[src/rtl/zsig_pkg.sv]
// zsig_pkg: shared constants and helpers for the zsig_delay signal-delay block.
//   - default channel count and rise/fall delays
//   - per-channel state encoding (IDLE / PEND)
//   - cnt_width(): counter width needed to count up to max(rise, fall) - 1
package zsig_pkg;

  localparam int DEF_CHANNELS = 6;
  localparam int DEF_RISE_DLY = 3;
  localparam int DEF_FALL_DLY = 2;

  typedef enum logic {
    IDLE = 1'b0,  // sample equals output, counter parked at 0
    PEND = 1'b1   // sample differs from output, counting toward expiry
  } ch_state_e;

  function automatic int cnt_width(input int rise, input int fall);
    return $clog2((rise > fall) ? rise : fall) + 1;
  endfunction

endpackage

[src/rtl/zsig_delay_if.sv]
// zsig_delay_if: bundles the channel bus of zsig_delay.
//   din    : raw control signals (CHANNELS)
//   smask  : 1 = channel sampled on strobe cycles only
//   strobe : sample enable for masked channels
//   dout   : delayed, deglitched signals
//   busy   : any channel has a pending transition
// master drives din/smask/strobe; slave (the delay block) drives dout/busy.
interface zsig_delay_if #(
  parameter int CHANNELS = 6
);
  logic [CHANNELS-1:0] din;
  logic [CHANNELS-1:0] smask;
  logic                strobe;
  logic [CHANNELS-1:0] dout;
  logic                busy;

  modport master (output din, smask, strobe, input  dout, busy);
  modport slave  (input  din, smask, strobe, output dout, busy);
endinterface

[src/rtl/zsig_delay_ch.sv]
// zsig_delay_ch: one inertial-delay channel.
//   fclk, rst : clock, async active-high reset
//   din       : raw input bit
//   smask     : 1 = load sample only when strobe is high
//   strobe    : sample enable for masked operation
//   dout      : delayed output bit (registered)
//   pend      : sample differs from output (transition pending)
//   cancel    : this cycle a pending transition is swallowed
// A new sample value must persist for RISE_DLY (0->1) or FALL_DLY (1->0)
// edges before it reaches dout; returning early cancels the transition.
module zsig_delay_ch
  import zsig_pkg::*;
#(
  parameter int   RISE_DLY = DEF_RISE_DLY,
  parameter int   FALL_DLY = DEF_FALL_DLY,
  parameter logic RST_BIT  = 1'b1,
  parameter int   CW       = cnt_width(RISE_DLY, FALL_DLY)
) (
  input  logic fclk,
  input  logic rst,
  input  logic din,
  input  logic smask,
  input  logic strobe,
  output logic dout,
  output logic pend,
  output logic cancel
);

  localparam logic [CW-1:0] RISE_C = CW'(RISE_DLY);
  localparam logic [CW-1:0] FALL_C = CW'(FALL_DLY);

  logic          s;
  logic [CW-1:0] cnt, cnt_n;
  logic          dout_n;
  ch_state_e     state, state_n;
  logic [CW-1:0] d_sel;

  always_ff @(posedge fclk or posedge rst) begin
    if (rst) begin
      s     <= RST_BIT;
      dout  <= RST_BIT;
      cnt   <= '0;
      state <= IDLE;
    end else begin
      if (!smask || strobe) s <= din;
      dout  <= dout_n;
      cnt   <= cnt_n;
      state <= state_n;
    end
  end

  // Delay depends on the direction of the pending transition, i.e. on s.
  assign d_sel = s ? RISE_C : FALL_C;

  always_comb begin
    state_n = state;
    cnt_n   = cnt;
    dout_n  = dout;
    cancel  = 1'b0;
    case (state)
      IDLE: begin
        if (s != dout) begin
          if (cnt == d_sel - 1'b1) begin
            dout_n  = s;
            cnt_n   = '0;
            state_n = IDLE;
          end else begin
            cnt_n   = cnt + 1'b1;
            state_n = PEND;
          end
        end
      end
      PEND: begin
        if (s == dout) begin
          // Sample fell back before expiry: swallow the pulse.
          cnt_n   = '0;
          state_n = IDLE;
          cancel  = 1'b1;
        end else if (cnt == d_sel - 1'b1) begin
          dout_n  = s;
          cnt_n   = '0;
          state_n = IDLE;
        end else begin
          cnt_n   = cnt + 1'b1;
        end
      end
      default: begin
        cnt_n   = '0;
        state_n = IDLE;
      end
    endcase
  end

  assign pend = (s != dout);

endmodule

[src/rtl/zsig_delay.sv]
// zsig_delay: multi-channel inertial delay / deglitcher for control strobes.
//   fclk       : system clock, rising edge
//   rst        : async active-high reset
//   bus        : zsig_delay_if.slave (din, smask, strobe in; dout, busy out)
//   glitch_clr : (ZSIG_GLITCH_CNT_EN only) clear glitch counter, wins over increment
//   glitch_cnt : (ZSIG_GLITCH_CNT_EN only) saturating count of cycles with a cancel
// Optional feature macro: ZSIG_GLITCH_CNT_EN.
module zsig_delay
  import zsig_pkg::*;
#(
  parameter int                  CHANNELS = DEF_CHANNELS,
  parameter int                  RISE_DLY = DEF_RISE_DLY,
  parameter int                  FALL_DLY = DEF_FALL_DLY,
  parameter logic [CHANNELS-1:0] RST_VAL  = '1
) (
  input  logic         fclk,
  input  logic         rst,
  zsig_delay_if.slave  bus
`ifdef ZSIG_GLITCH_CNT_EN
  ,
  input  logic         glitch_clr,
  output logic [15:0]  glitch_cnt
`endif
);

  localparam int CW = cnt_width(RISE_DLY, FALL_DLY);

  logic [CHANNELS-1:0] pend;
  logic [CHANNELS-1:0] cancel;

  for (genvar i = 0; i < CHANNELS; i++) begin : g_ch
    zsig_delay_ch #(
      .RISE_DLY (RISE_DLY),
      .FALL_DLY (FALL_DLY),
      .RST_BIT  (RST_VAL[i]),
      .CW       (CW)
    ) u_ch (
      .fclk   (fclk),
      .rst    (rst),
      .din    (bus.din[i]),
      .smask  (bus.smask[i]),
      .strobe (bus.strobe),
      .dout   (bus.dout[i]),
      .pend   (pend[i]),
      .cancel (cancel[i])
    );
  end

  always_ff @(posedge fclk or posedge rst) begin
    if (rst) bus.busy <= 1'b0;
    else     bus.busy <= |pend;
  end

`ifdef ZSIG_GLITCH_CNT_EN
  always_ff @(posedge fclk or posedge rst) begin
    if (rst)                                        glitch_cnt <= '0;
    else if (glitch_clr)                            glitch_cnt <= '0;
    else if ((|cancel) && (glitch_cnt != 16'hFFFF)) glitch_cnt <= glitch_cnt + 16'd1;
  end
`else
  // Cancel flags only feed the optional glitch counter.
  logic unused_cancel;
  assign unused_cancel = |cancel;
`endif

endmodule

[src/flat_wrapper.sv]
// flat-port wrapper written by rule: the top's interface ports become plain ports
module zsig_delay_flat import zsig_pkg::*;
#(
  parameter int                  CHANNELS = DEF_CHANNELS,
  parameter int                  RISE_DLY = DEF_RISE_DLY,
  parameter int                  FALL_DLY = DEF_FALL_DLY,
  parameter logic [CHANNELS-1:0] RST_VAL  = '1
)
  (fclk, rst, bus_din, bus_smask, bus_strobe, bus_dout, bus_busy);
  zsig_delay_if #(.CHANNELS(CHANNELS)) bus_i ();
  input  logic fclk;
  input  logic rst;
  input wire logic [$bits(bus_i.din)-1:0] bus_din;
  input wire logic [$bits(bus_i.smask)-1:0] bus_smask;
  input wire logic [$bits(bus_i.strobe)-1:0] bus_strobe;
  output wire logic [$bits(bus_i.dout)-1:0] bus_dout;
  output wire logic [$bits(bus_i.busy)-1:0] bus_busy;
  assign bus_i.din = bus_din;
  assign bus_i.smask = bus_smask;
  assign bus_i.strobe = bus_strobe;
  assign bus_dout = bus_i.dout;
  assign bus_busy = bus_i.busy;
  zsig_delay #(.CHANNELS(CHANNELS), .RISE_DLY(RISE_DLY), .FALL_DLY(FALL_DLY), .RST_VAL(RST_VAL)) u_core (.fclk(fclk), .rst(rst), .bus(bus_i));
endmodule
[config.mk]
export PLATFORM = ihp-sg13g2
export DESIGN_NAME = zsig_delay_flat
export DESIGN_NICKNAME = d
export VERILOG_FILES = /design/src/rtl/zsig_pkg.sv /design/src/rtl/zsig_delay_if.sv /design/src/rtl/zsig_delay_ch.sv /design/src/rtl/zsig_delay.sv /design/src/flat_wrapper.sv
export SDC_FILE = /design/constraint.sdc
export NUM_CORES = 1
export LEC_CHECK = 0
export ABC_CLOCK_PERIOD_IN_PS = 1400
export BUFFER_PORTS_ARGS = -buffer_cell sg13g2_buf_2
export CORE_MARGIN = 20
export CORE_UTILIZATION = 59
export CTS_CLUSTER_SIZE = 6
export DETAILED_ROUTE_END_ITERATION = 7
export GPL_TIMING_DRIVEN = 0
export PLACE_DENSITY = 0.8
export SYNTH_ARGS = -nofsm -noshare
export SYNTH_HDL_FRONTEND = slang
export SYNTH_SLANG_ARGS = --single-unit
[constraint.sdc]
create_clock -name fclk -period 1.4 [get_ports fclk]
set_input_delay 0.21 -clock fclk [delete_from_list [all_inputs] [get_ports fclk]]
set_output_delay 0.21 -clock fclk [all_outputs]
set_load 0.1 [all_outputs]
==> results of run 1 <==
==> cell families after synthesis <==
| group | share of synthesized area (%) |
|---|---|
| AOI/OAI and AO/OA | 16.1 |
| xor gates and xnor gates | 2.24 |
| buffers and inverters | 7.88 |
| DFF | 46.6 |
| muxes | 4.20 |
| and+or+nand+nor | 23.0 |
==> synthesized netlist by cell type, drive strengths merged <==
| library cell | instances | area share [%] |
|---|---|---|
| dfrbpq | 37 | 47 |
| o21ai | 29 | 6.8 |
| inv | 27 | 3.8 |
| nor2b | 26 | 6.1 |
| nand2b | 25 | 5.8 |
| a21oi | 20 | 4.7 |
| buf | 13 | 4.1 |
| nand2 | 13 | 2.4 |
| nor2 | 11 | 2.1 |
| mux2 | 9 | 4.2 |
| a22oi | 8 | 2.2 |
| nor3 | 7 | 1.6 |
| nand3 | 5 | 1.2 |
| nand3b | 5 | 1.6 |
| xor2 | 5 | 1.9 |
| a21o | 4 | 1.3 |
| or2 | 4 | 0.93 |
| a221oi | 3 | 1.1 |
| and2 | 3 | 0.70 |
| nand4 | 1 | 0.28 |
| nor4 | 1 | 0.28 |
| xnor2 | 1 | 0.37 |
==> metal layers <==
layer	wire, um	part of all wire, %	track usage (%)	vias up
Metal1	-	-	-	975
Metal2	3180	53	15.4	756
Metal3	2750	46	9.62	11
Metal4	30	0.50	0	0
Metal5	0	0	0	-
==> power groups by stage <==
stage / clock network (mW) / logic (mW) / registers, mW
floorplan: 0 / 1.26 / 2.17
global placement: 0 / 1.46 / 2.24
detailed placement: 0 / 1.52 / 2.24
CTS: 0.490 / 1.52 / 2.22
global route: 0.537 / 1.68 / 2.27
finish: 0.484 / 1.53 / 2.23
==> worst register-to-register path, stage delays in order, from the launching register on <==
cell	delay, ps
dfrbpq_1	190
buf_8	70
buf_1	140
xor2_1	240
nand3_1	150
nand3b_1	70
o21ai_1	40
==> per-stage QoR <==
| stage | setup WS, ps | std cells | cell area [um^2] | total power, mW |
|---|---|---|---|---|
| final | 208 | 303 | 4320 | 4.24 |
| after detailed placement | 209 | 291 | 4170 | 3.76 |
| after floorplan | 339 | 257 | 3890 | 3.43 |
| after global routing | 144 | 303 | 4320 | 4.48 |
| after CTS | 199 | 303 | 4320 | 4.24 |
| after global placement | 43.4 | 278 | 4080 | 3.69 |
==> area by class of cell <==
class	instances	area (um^2)
flip-flops and latches	37	1810
plain buffers	13	160
inverters	27	147
clock inverters	3	16.3
repair buffers	34	285
fillers	312	1770
clock buffers	9	131
multi-input cells	180	1770
==> path summary, 6_finish.rpt <==
path / start / end / cells after the start
worst min-delay path: bus_din[3] / u_core.g_ch[3].u_ch.s / 3
worst max register to register: u_core.g_ch[0].u_ch.s / u_core.g_ch[0].u_ch.cnt[2] / 6
worst max-delay path: u_core.g_ch[2].u_ch.dout / bus_dout[2] / 5
min in group asynchronous: rst / u_core.g_ch[5].u_ch.dout / 3
worst min register to register: u_core.g_ch[2].u_ch.s / u_core.g_ch[2].u_ch.s / 1
max in group asynchronous: rst / u_core.g_ch[1].u_ch.cnt[0] / 5
==> sequential cells by signal (all words and copies together), names as in the netlist <==
register,flops
u_core.g_ch.u_ch.dout,6
u_core.bus.busy,1
u_core.g_ch.u_ch.state,6
u_core.g_ch.u_ch.s,6
u_core.g_ch.u_ch.cnt,18
==> flow_summary.json, run 1 <==
{
  "cp_slowest_stage_delay_ps": 190,
  "worst_pin_slew_ps": 249,
  "cts_tree": "built",
  "io_pins": 22,
  "hp-class": "input port to flip-flop",
  "dieHeight_um": 121,
  "dieWidth_um": 121,
  "layout_commonest_cell": "dfrbpq_1",
  "clock_skew_ps": 3.18,
  "setup_viol": 0,
  "antenna_cells": 0,
  "syn_avg_cell_area_um2": 15.1,
  "r2r_slack_ps": 380,
  "drtAntennaViolNets": 0,
  "final_core_util_pct": 70.9,
  "leakagePower_nw": 132,
  "avgRoutedWirePerCell_um": 19.7,
  "run_status": "completed",
  "fmaxAchievable_ghz": 0.839,
  "yosysSeqAreaShare_pct": 46.6,
  "grt-ovfl-total": 0,
  "start_util_pct": 63.8,
  "grt_pass1_wl_mm": 10.1,
  "cp.required_ps": 1190,
  "layout_min_cycle_time_ps": 1190,
  "cp_cell_sequence": "buf_8 -> buf_1 -> inv_1 -> buf_1 -> buf_2",
  "switching_share_pct": 32.6,
  "hold_viol": 0,
  "cp_max_fo": 8,
  "final_cell_mix": "dfrbpq_1, inv_1, o21ai_1",
  "firstDrtPassIters": 4,
  "drt_iter0_markers": 76,
  "fp-row-count": 20,
  "cp_num_buf_inv": 5,
  "numClockSinks": 37,
  "htree_levels": 3,
  "drive_above_1_share_pct": 11.2,
  "p_sw_mw": 1.38,
  "clkTransAtPathRegs_ps": 40,
  "clockRootBuffer": "buf_4",
  "worstSetupPathType": "flip-flop to output pin",
  "path_common_cell": "buf_1",
  "viasPerCell": 5.75,
  "ys_ff_latch": 37,
  "start_kind": "flip-flop",
  "power.internal_mw": 2.85,
  "cts_setup_buffers": 0,
  "power_density_nw_per_um2": 980,
  "slowest_stage": "dfrbpq_1",
  "grt_usage_pct": 6.08,
  "synthCells": 257,
  "syn-num-nets": 272,
  "drv_cap": 0,
  "ys_warn_count": 1,
  "port_buffers": 21,
  "wirelength_mm": 5.96,
  "max_slew_margin_pct": 90.0,
  "ctsHoldBuffers": 0,
  "slew_viol_final": 0,
  "fin_hold_ws_ps": 202,
  "well_tap_count": 0,
  "ir_drop_mv": 5.95,
  "clock_power_share_pct": 11.4,
  "dp_hpwl_mm": 4.50,
  "crit_arrival_ps": 980,
  "clock_path_buffers": 2,
  "grt_max_degree": 9,
  "first_global_vias": 1764,
  "endpoint_kind": "output pin",
  "tns_ps": 0,
  "ys_types": 23,
  "final_nets": 317,
  "vias": 1742,
  "cts_resized": 0,
  "areaGrowthSynthToFinish_pct": 11.1,
  "cpLargestDelayFamily": "buffers and inverters",
  "comb_power_share_pct": 36.0,
  "insertion_delay_ps": 220,
  "rsz0062_at_grt": "no",
  "dieArea_um2": 14700,
  "drv_fanout": 0,
  "core_um2": 6100,
  "place.gp.congestion": 0.519,
  "p_seq_share_pct": 52.6,
  "synth_area_um2": 3890,
  "drcViolationCount": 0,
  "cts_inserted_buffers": 9,
  "grt_antenna_before_repair": 0,
  "timing.final.crit_share_pct": 85.1
}
Power figures use the tool's default switching activity.
==> run 2: changes to the inputs <==
--- a/config.mk
+++ b/config.mk
@@ -7,12 +7,14 @@
 export LEC_CHECK = 0
 export ABC_CLOCK_PERIOD_IN_PS = 1400
 export BUFFER_PORTS_ARGS = -buffer_cell sg13g2_buf_2
+export CAP_MARGIN = 20
 export CORE_MARGIN = 20
-export CORE_UTILIZATION = 59
+export CORE_UTILIZATION = 60
 export CTS_CLUSTER_SIZE = 6
 export DETAILED_ROUTE_END_ITERATION = 7
 export GPL_TIMING_DRIVEN = 0
-export PLACE_DENSITY = 0.8
+export PLACE_DENSITY = 0.81
 export SYNTH_ARGS = -nofsm -noshare
 export SYNTH_HDL_FRONTEND = slang
+export SYNTH_HIERARCHICAL = 1
 export SYNTH_SLANG_ARGS = --single-unit
==> run 2 against run 1 <==
  * First-iteration DRC count is 53% lower
  * Combinational power grew 31%
  * Critical path depth decreased by 1
  * Area after synthesis is 13% higher
==> flow_summary.json, run 2 <==
{
  "run_status": "completed",
  "slowest_stage": "dfrbpq_1",
  "layout_min_cycle_time_ps": 1230,
  "worst_pin_slew_ps": 215,
  "wl_metal4_um": 70,
  "vias": 1946,
  "clock_skew_ps": 2.23,
  "place.gp.congestion": 0.491,
  "areaGrowthSynthToFinish_pct": 9.62,
  "cts_inserted_buffers": 9,
  "slew_viol_final": 0,
  "hp-class": "input port to flip-flop",
  "ir_drop_mv": 13.3,
  "drv_cap": 0,
  "dp_hpwl_mm": 4.90,
  "ys_warn_count": 10,
  "drtAntennaViolNets": 0,
  "layout.cells.non_filler": 332,
  "cp_cell_sequence": "buf_8 -> buf_1 -> inv_1 -> buf_2",
  "io_pins": 22,
  "core_um2": 6780,
  "cp_num_buf_inv": 4,
  "cpLargestDelayFamily": "buffers and inverters",
  "cts_tree": "built",
  "drv_fanout": 0,
  "multi_input_area_um2": 2050,
  "fill_cells": 326,
  "firstDrtPassIters": 4,
  "dp.cells": 320,
  "grt_pass1_wl_mm": 11.0,
  "grt_antenna_before_repair": 0,
  "drive_above_1_share_pct": 16.6,
  "numClockSinks": 37,
  "htree_levels": 3,
  "grt_max_degree": 9,
  "dpl-instance-area_um2": 4690,
  "clockRootBuffer": "buf_4",
  "syn-num-nets": 302,
  "antenna_cells": 0,
  "drt_iter0_markers": 36,
  "port_buffers": 21,
  "dieWidth_um": 126,
  "well_tap_count": 0,
  "regArea_um2": 1810,
  "dieHeight_um": 126,
  "final_nets": 346,
  "drcViolationCount": 0,
  "cp.required_ps": 1190,
  "first_global_vias": 1957,
  "cp_slowest_stage_delay_ps": 230,
  "final_core_util_pct": 71.3,
  "worstSetupPathType": "flip-flop to output pin",
  "final_cell_mix": "inv_1, a21oi_1, dfrbpq_1",
  "clock_path_buffers": 2,
  "wirelength_mm": 6.51,
  "endpoint_kind": "output pin",
  "avgRoutedWirePerCell_um": 19.6,
  "viasPerCell": 5.86,
  "wl_metal2_mm": 3.51,
  "rsz0062_at_grt": "no",
  "wl_metal3_mm": 2.94,
  "synthCells": 287,
  "crit_arrival_ps": 1020,
  "top_register": "u_core/g_ch.u_ch/cnt",
  "power_density_nw_per_um2": 981,
  "setup_viol": 0,
  "start_kind": "flip-flop",
  "max_slew_margin_pct": 91.4,
  "syn_avg_cell_area_um2": 15.4,
  "fmaxAchievable_ghz": 0.815,
  "cts_setup_buffers": 0,
  "largest_reg_flops": 18,
  "insertion_delay_ps": 220,
  "dieArea_um2": 15800,
  "clkTransAtPathRegs_ps": 40,
  "timing.final.crit_share_pct": 87.7,
  "cts_resized": 0,
  "cp_max_fo": 8,
  "grt-ovfl-total": 0,
  "design_area_um2": 4840,
  "synth_area_um2": 4410,
  "fp-row-count": 21,
  "leakagePower_nw": 151,
  "layout_commonest_cell": "inv_1",
  "ctsHoldBuffers": 0,
  "tns_ps": 0,
  "hold_viol": 0,
  "grt_usage_pct": 6.09,
  "start_util_pct": 65.1
}
## run 2: cell type report
type | instances | area share [%]
multi-input combinational | 189 | 42.4
sequential | 37 | 37.5
buffer | 12 | 5.85
timing repair buffer | 33 | 5.74
inverter | 49 | 5.51
clock buffer | 9 | 2.70
clock inverter | 3 | 0.338
## run 2: power breakdown
part / switching [mW] / internal, mW
combinational: 0.963 / 1.04
sequential: 0.289 / 1.97
clock: 0.239 / 0.242
total: 1.49 / 3.25
## run 2: worst paths after layout
| kind | startpoint | end | slack (ps) | cells after the start |
|---|---|---|---|---|
| max | u_core/g_ch[4].u_ch/dout | bus_dout[4] | 170 | 4 |
| max reg2reg | u_core/g_ch[2].u_ch/dout | u_core/bus.busy | 440 | 5 |
| min | bus_din[5] | u_core/g_ch[5].u_ch/s | 190 | 3 |
| max in group asynchronous | rst | u_core/g_ch[4].u_ch/cnt[0] | 980 | 2 |
| min reg2reg | u_core/g_ch[5].u_ch/cnt[2] | u_core/g_ch[5].u_ch/cnt[2] | 360 | 2 |
| min in group asynchronous | rst | u_core/bus.busy | 230 | 2 |
## run 2: per-layer routing
layer | GRT usage [%] | share of wire [%]
Metal5 | 0 | 0
Metal4 | 0 | 1.1
Metal3 | 9.52 | 45
Metal2 | 15.6 | 54
## run 2: tightest hold or removal path, stage by stage
cell and delay [ps]:
buf_2 50, inv_1 30, mux2_1 100
## run 2: per-stage QoR
step                power [mW]  worst slack, ps  hold WS (ps)
floorplan                 3.88              419           321
global placement          4.16              604           348
CTS                       4.76              161           184
global route              5.03             58.4           174
finish                    4.74              173           193
detailed placement        4.26              433           347
==> run 3: changes to the inputs <==
--- a/config.mk
+++ b/config.mk
@@ -9,11 +9,12 @@
 export BUFFER_PORTS_ARGS = -buffer_cell sg13g2_buf_2
 export CAP_MARGIN = 20
 export CORE_MARGIN = 20
-export CORE_UTILIZATION = 60
+export CORE_UTILIZATION = 35
+export CTS_BUF_LIST = sg13g2_buf_4
 export CTS_CLUSTER_SIZE = 6
 export DETAILED_ROUTE_END_ITERATION = 7
 export GPL_TIMING_DRIVEN = 0
-export PLACE_DENSITY = 0.81
+export PLACE_DENSITY = 0.51
 export SYNTH_ARGS = -nofsm -noshare
 export SYNTH_HDL_FRONTEND = slang
 export SYNTH_HIERARCHICAL = 1
==> run 3 against run 2 <==
  * Clock power is 3% higher
  * Critical path depth is the same
  * Worst hold slack worse by 1.8 ps
  * Largest power group unchanged
==> flow_summary.json, run 3 (synthesized netlist as in run 2, its figures left out) <==
{
  "hp-class": "input port to flip-flop",
  "dp_hpwl_mm": 5.04,
  "rsz0062_at_grt": "no",
  "cp.required_ps": 1190,
  "clkTransAtPathRegs_ps": 40,
  "metal3_usage_pct": 6.95,
  "fmaxAchievable_ghz": 0.827,
  "largest_reg_flops": 18,
  "clockRootBuffer": "buf_4",
  "setup_viol": 0,
  "drv_cap": 0,
  "start_util_pct": 37.3,
  "cts_resized": 0,
  "insertion_delay_ps": 230,
  "cp_cell_sequence": "buf_8 -> buf_1 -> inv_1 -> buf_2",
  "power_density_nw_per_um2": 981,
  "busiest_layer": "Metal2",
  "drt_iter0_markers": 128,
  "avgRoutedWirePerCell_um": 20.4,
  "fill_cells": 749,
  "cp_num_buf_inv": 4,
  "viasPerCell": 5.72,
  "top_register": "u_core/g_ch.u_ch/cnt",
  "port_buffers": 21,
  "well_tap_count": 0,
  "wirelength_mm": 6.79,
  "ir_drop_mv": 5.49,
  "io_pins": 22,
  "leakagePower_nw": 463,
  "clock_path_buffers": 2,
  "tns_ps": 0,
  "cp_max_fo": 8,
  "grt_antenna_before_repair": 0,
  "fin_hold_ws_ps": 191,
  "grt_usage_pct": 4.30,
  "cts_tree": "built",
  "dieHeight_um": 152,
  "antenna_cells": 0,
  "vias": 1898,
  "layout_min_cycle_time_ps": 1210,
  "areaGrowthSynthToFinish_pct": 9.62,
  "grt_pass1_wl_mm": 11.6,
  "cp_slowest_stage_delay_ps": 220,
  "fin_total_pwr_mw": 4.75,
  "htree_levels": 3,
  "drive_above_1_share_pct": 16.6,
  "drcViolationCount": 0,
  "worst_pin_slew_ps": 216,
  "place.gp.congestion": 0.488,
  "ctsHoldBuffers": 0,
  "dieWidth_um": 152,
  "layout_commonest_cell": "inv_1",
  "final_nets": 346,
  "drv_fanout": 0,
  "timing.final.crit_share_pct": 86.4,
  "firstDrtPassIters": 4,
  "endpoint_kind": "output pin",
  "slew_viol_final": 0,
  "max_slew_margin_pct": 91.4,
  "fp-row-count": 28,
  "crit_arrival_ps": 1000,
  "cts_setup_buffers": 0,
  "grt.metal4_usage_pct": 0,
  "grt_max_degree": 9,
  "slowest_stage": "dfrbpq_1",
  "numClockSinks": 37,
  "cts_inserted_buffers": 9,
  "clock_skew_ps": 2.19,
  "first_global_vias": 2064,
  "start_kind": "flip-flop",
  "grtUsagemetal2_pct": 10.7,
  "dieArea_um2": 23200,
  "run_status": "completed",
  "core_um2": 11800,
  "worstSetupPathType": "flip-flop to output pin",
  "cpLargestDelayFamily": "buffers and inverters",
  "drtAntennaViolNets": 0,
  "grt-ovfl-total": 0,
  "hold_viol": 0,
  "final_cell_mix": "inv_1, a21oi_1, dfrbpq_1"
}
run 3: worst register-to-register path: stages, from the launching register on:
cell,delay (ps)
dfrbpq_1,220
buf_8,90
buf_1,150
xor2_1,160
nor4_2,140
nand2_1,70
run 3: stage by stage:
| step | util, % | setup WS (ps) | cells | area (um^2) |
|---|---|---|---|---|
| after floorplan | - | 419 | 287 | 4410 |
| after global placement | 38.9 | 604 | 308 | 4600 |
| after detailed placement | 39.6 | 430 | 320 | 4690 |
| after CTS | 40.9 | 170 | 332 | 4840 |
| after global routing | 40.9 | 84.8 | 332 | 4840 |
| final | 40.9 | 190 | 332 | 4840 |
run 3: per-layer routing:
layer	share of wire, %	wire length [um]
Metal3	44	3000
Metal4	0.10	7
Metal5	0	0
Metal2	56	3780
run 3: final cells by class:
cell class | count | area, um^2 | area share [%]
clock buffer | 9 | 131 | 2.70
clock inverter | 3 | 16.3 | 0.338
sequential | 37 | 1810 | 37.5
inverter | 49 | 267 | 5.51
timing repair buffer | 33 | 278 | 5.74
multi-input combinational | 189 | 2050 | 42.4
buffer | 12 | 283 | 5.85
run 3: power by group:
group | internal, mW | switching, mW
Combinational | 1.04 | 0.956
Clock | 0.242 | 0.254
Sequential | 1.97 | 0.284
Total | 3.25 | 1.49
run 3: path summary, 6_finish.rpt:
check                      cells past startpoint                  startpoint                    endpoint  slack [ps]
max in group asynchronous                      2                         rst  u_core/g_ch[5].u_ch/cnt[1]         980
min reg2reg                                    2  u_core/g_ch[1].u_ch/cnt[2]  u_core/g_ch[1].u_ch/cnt[2]         370
max reg2reg                                    5    u_core/g_ch[2].u_ch/dout             u_core/bus.busy         460
max                                            4    u_core/g_ch[3].u_ch/dout                 bus_dout[3]         190
min in group asynchronous                      2                         rst             u_core/bus.busy         240
min                                            3                  bus_din[2]       u_core/g_ch[2].u_ch/s         190
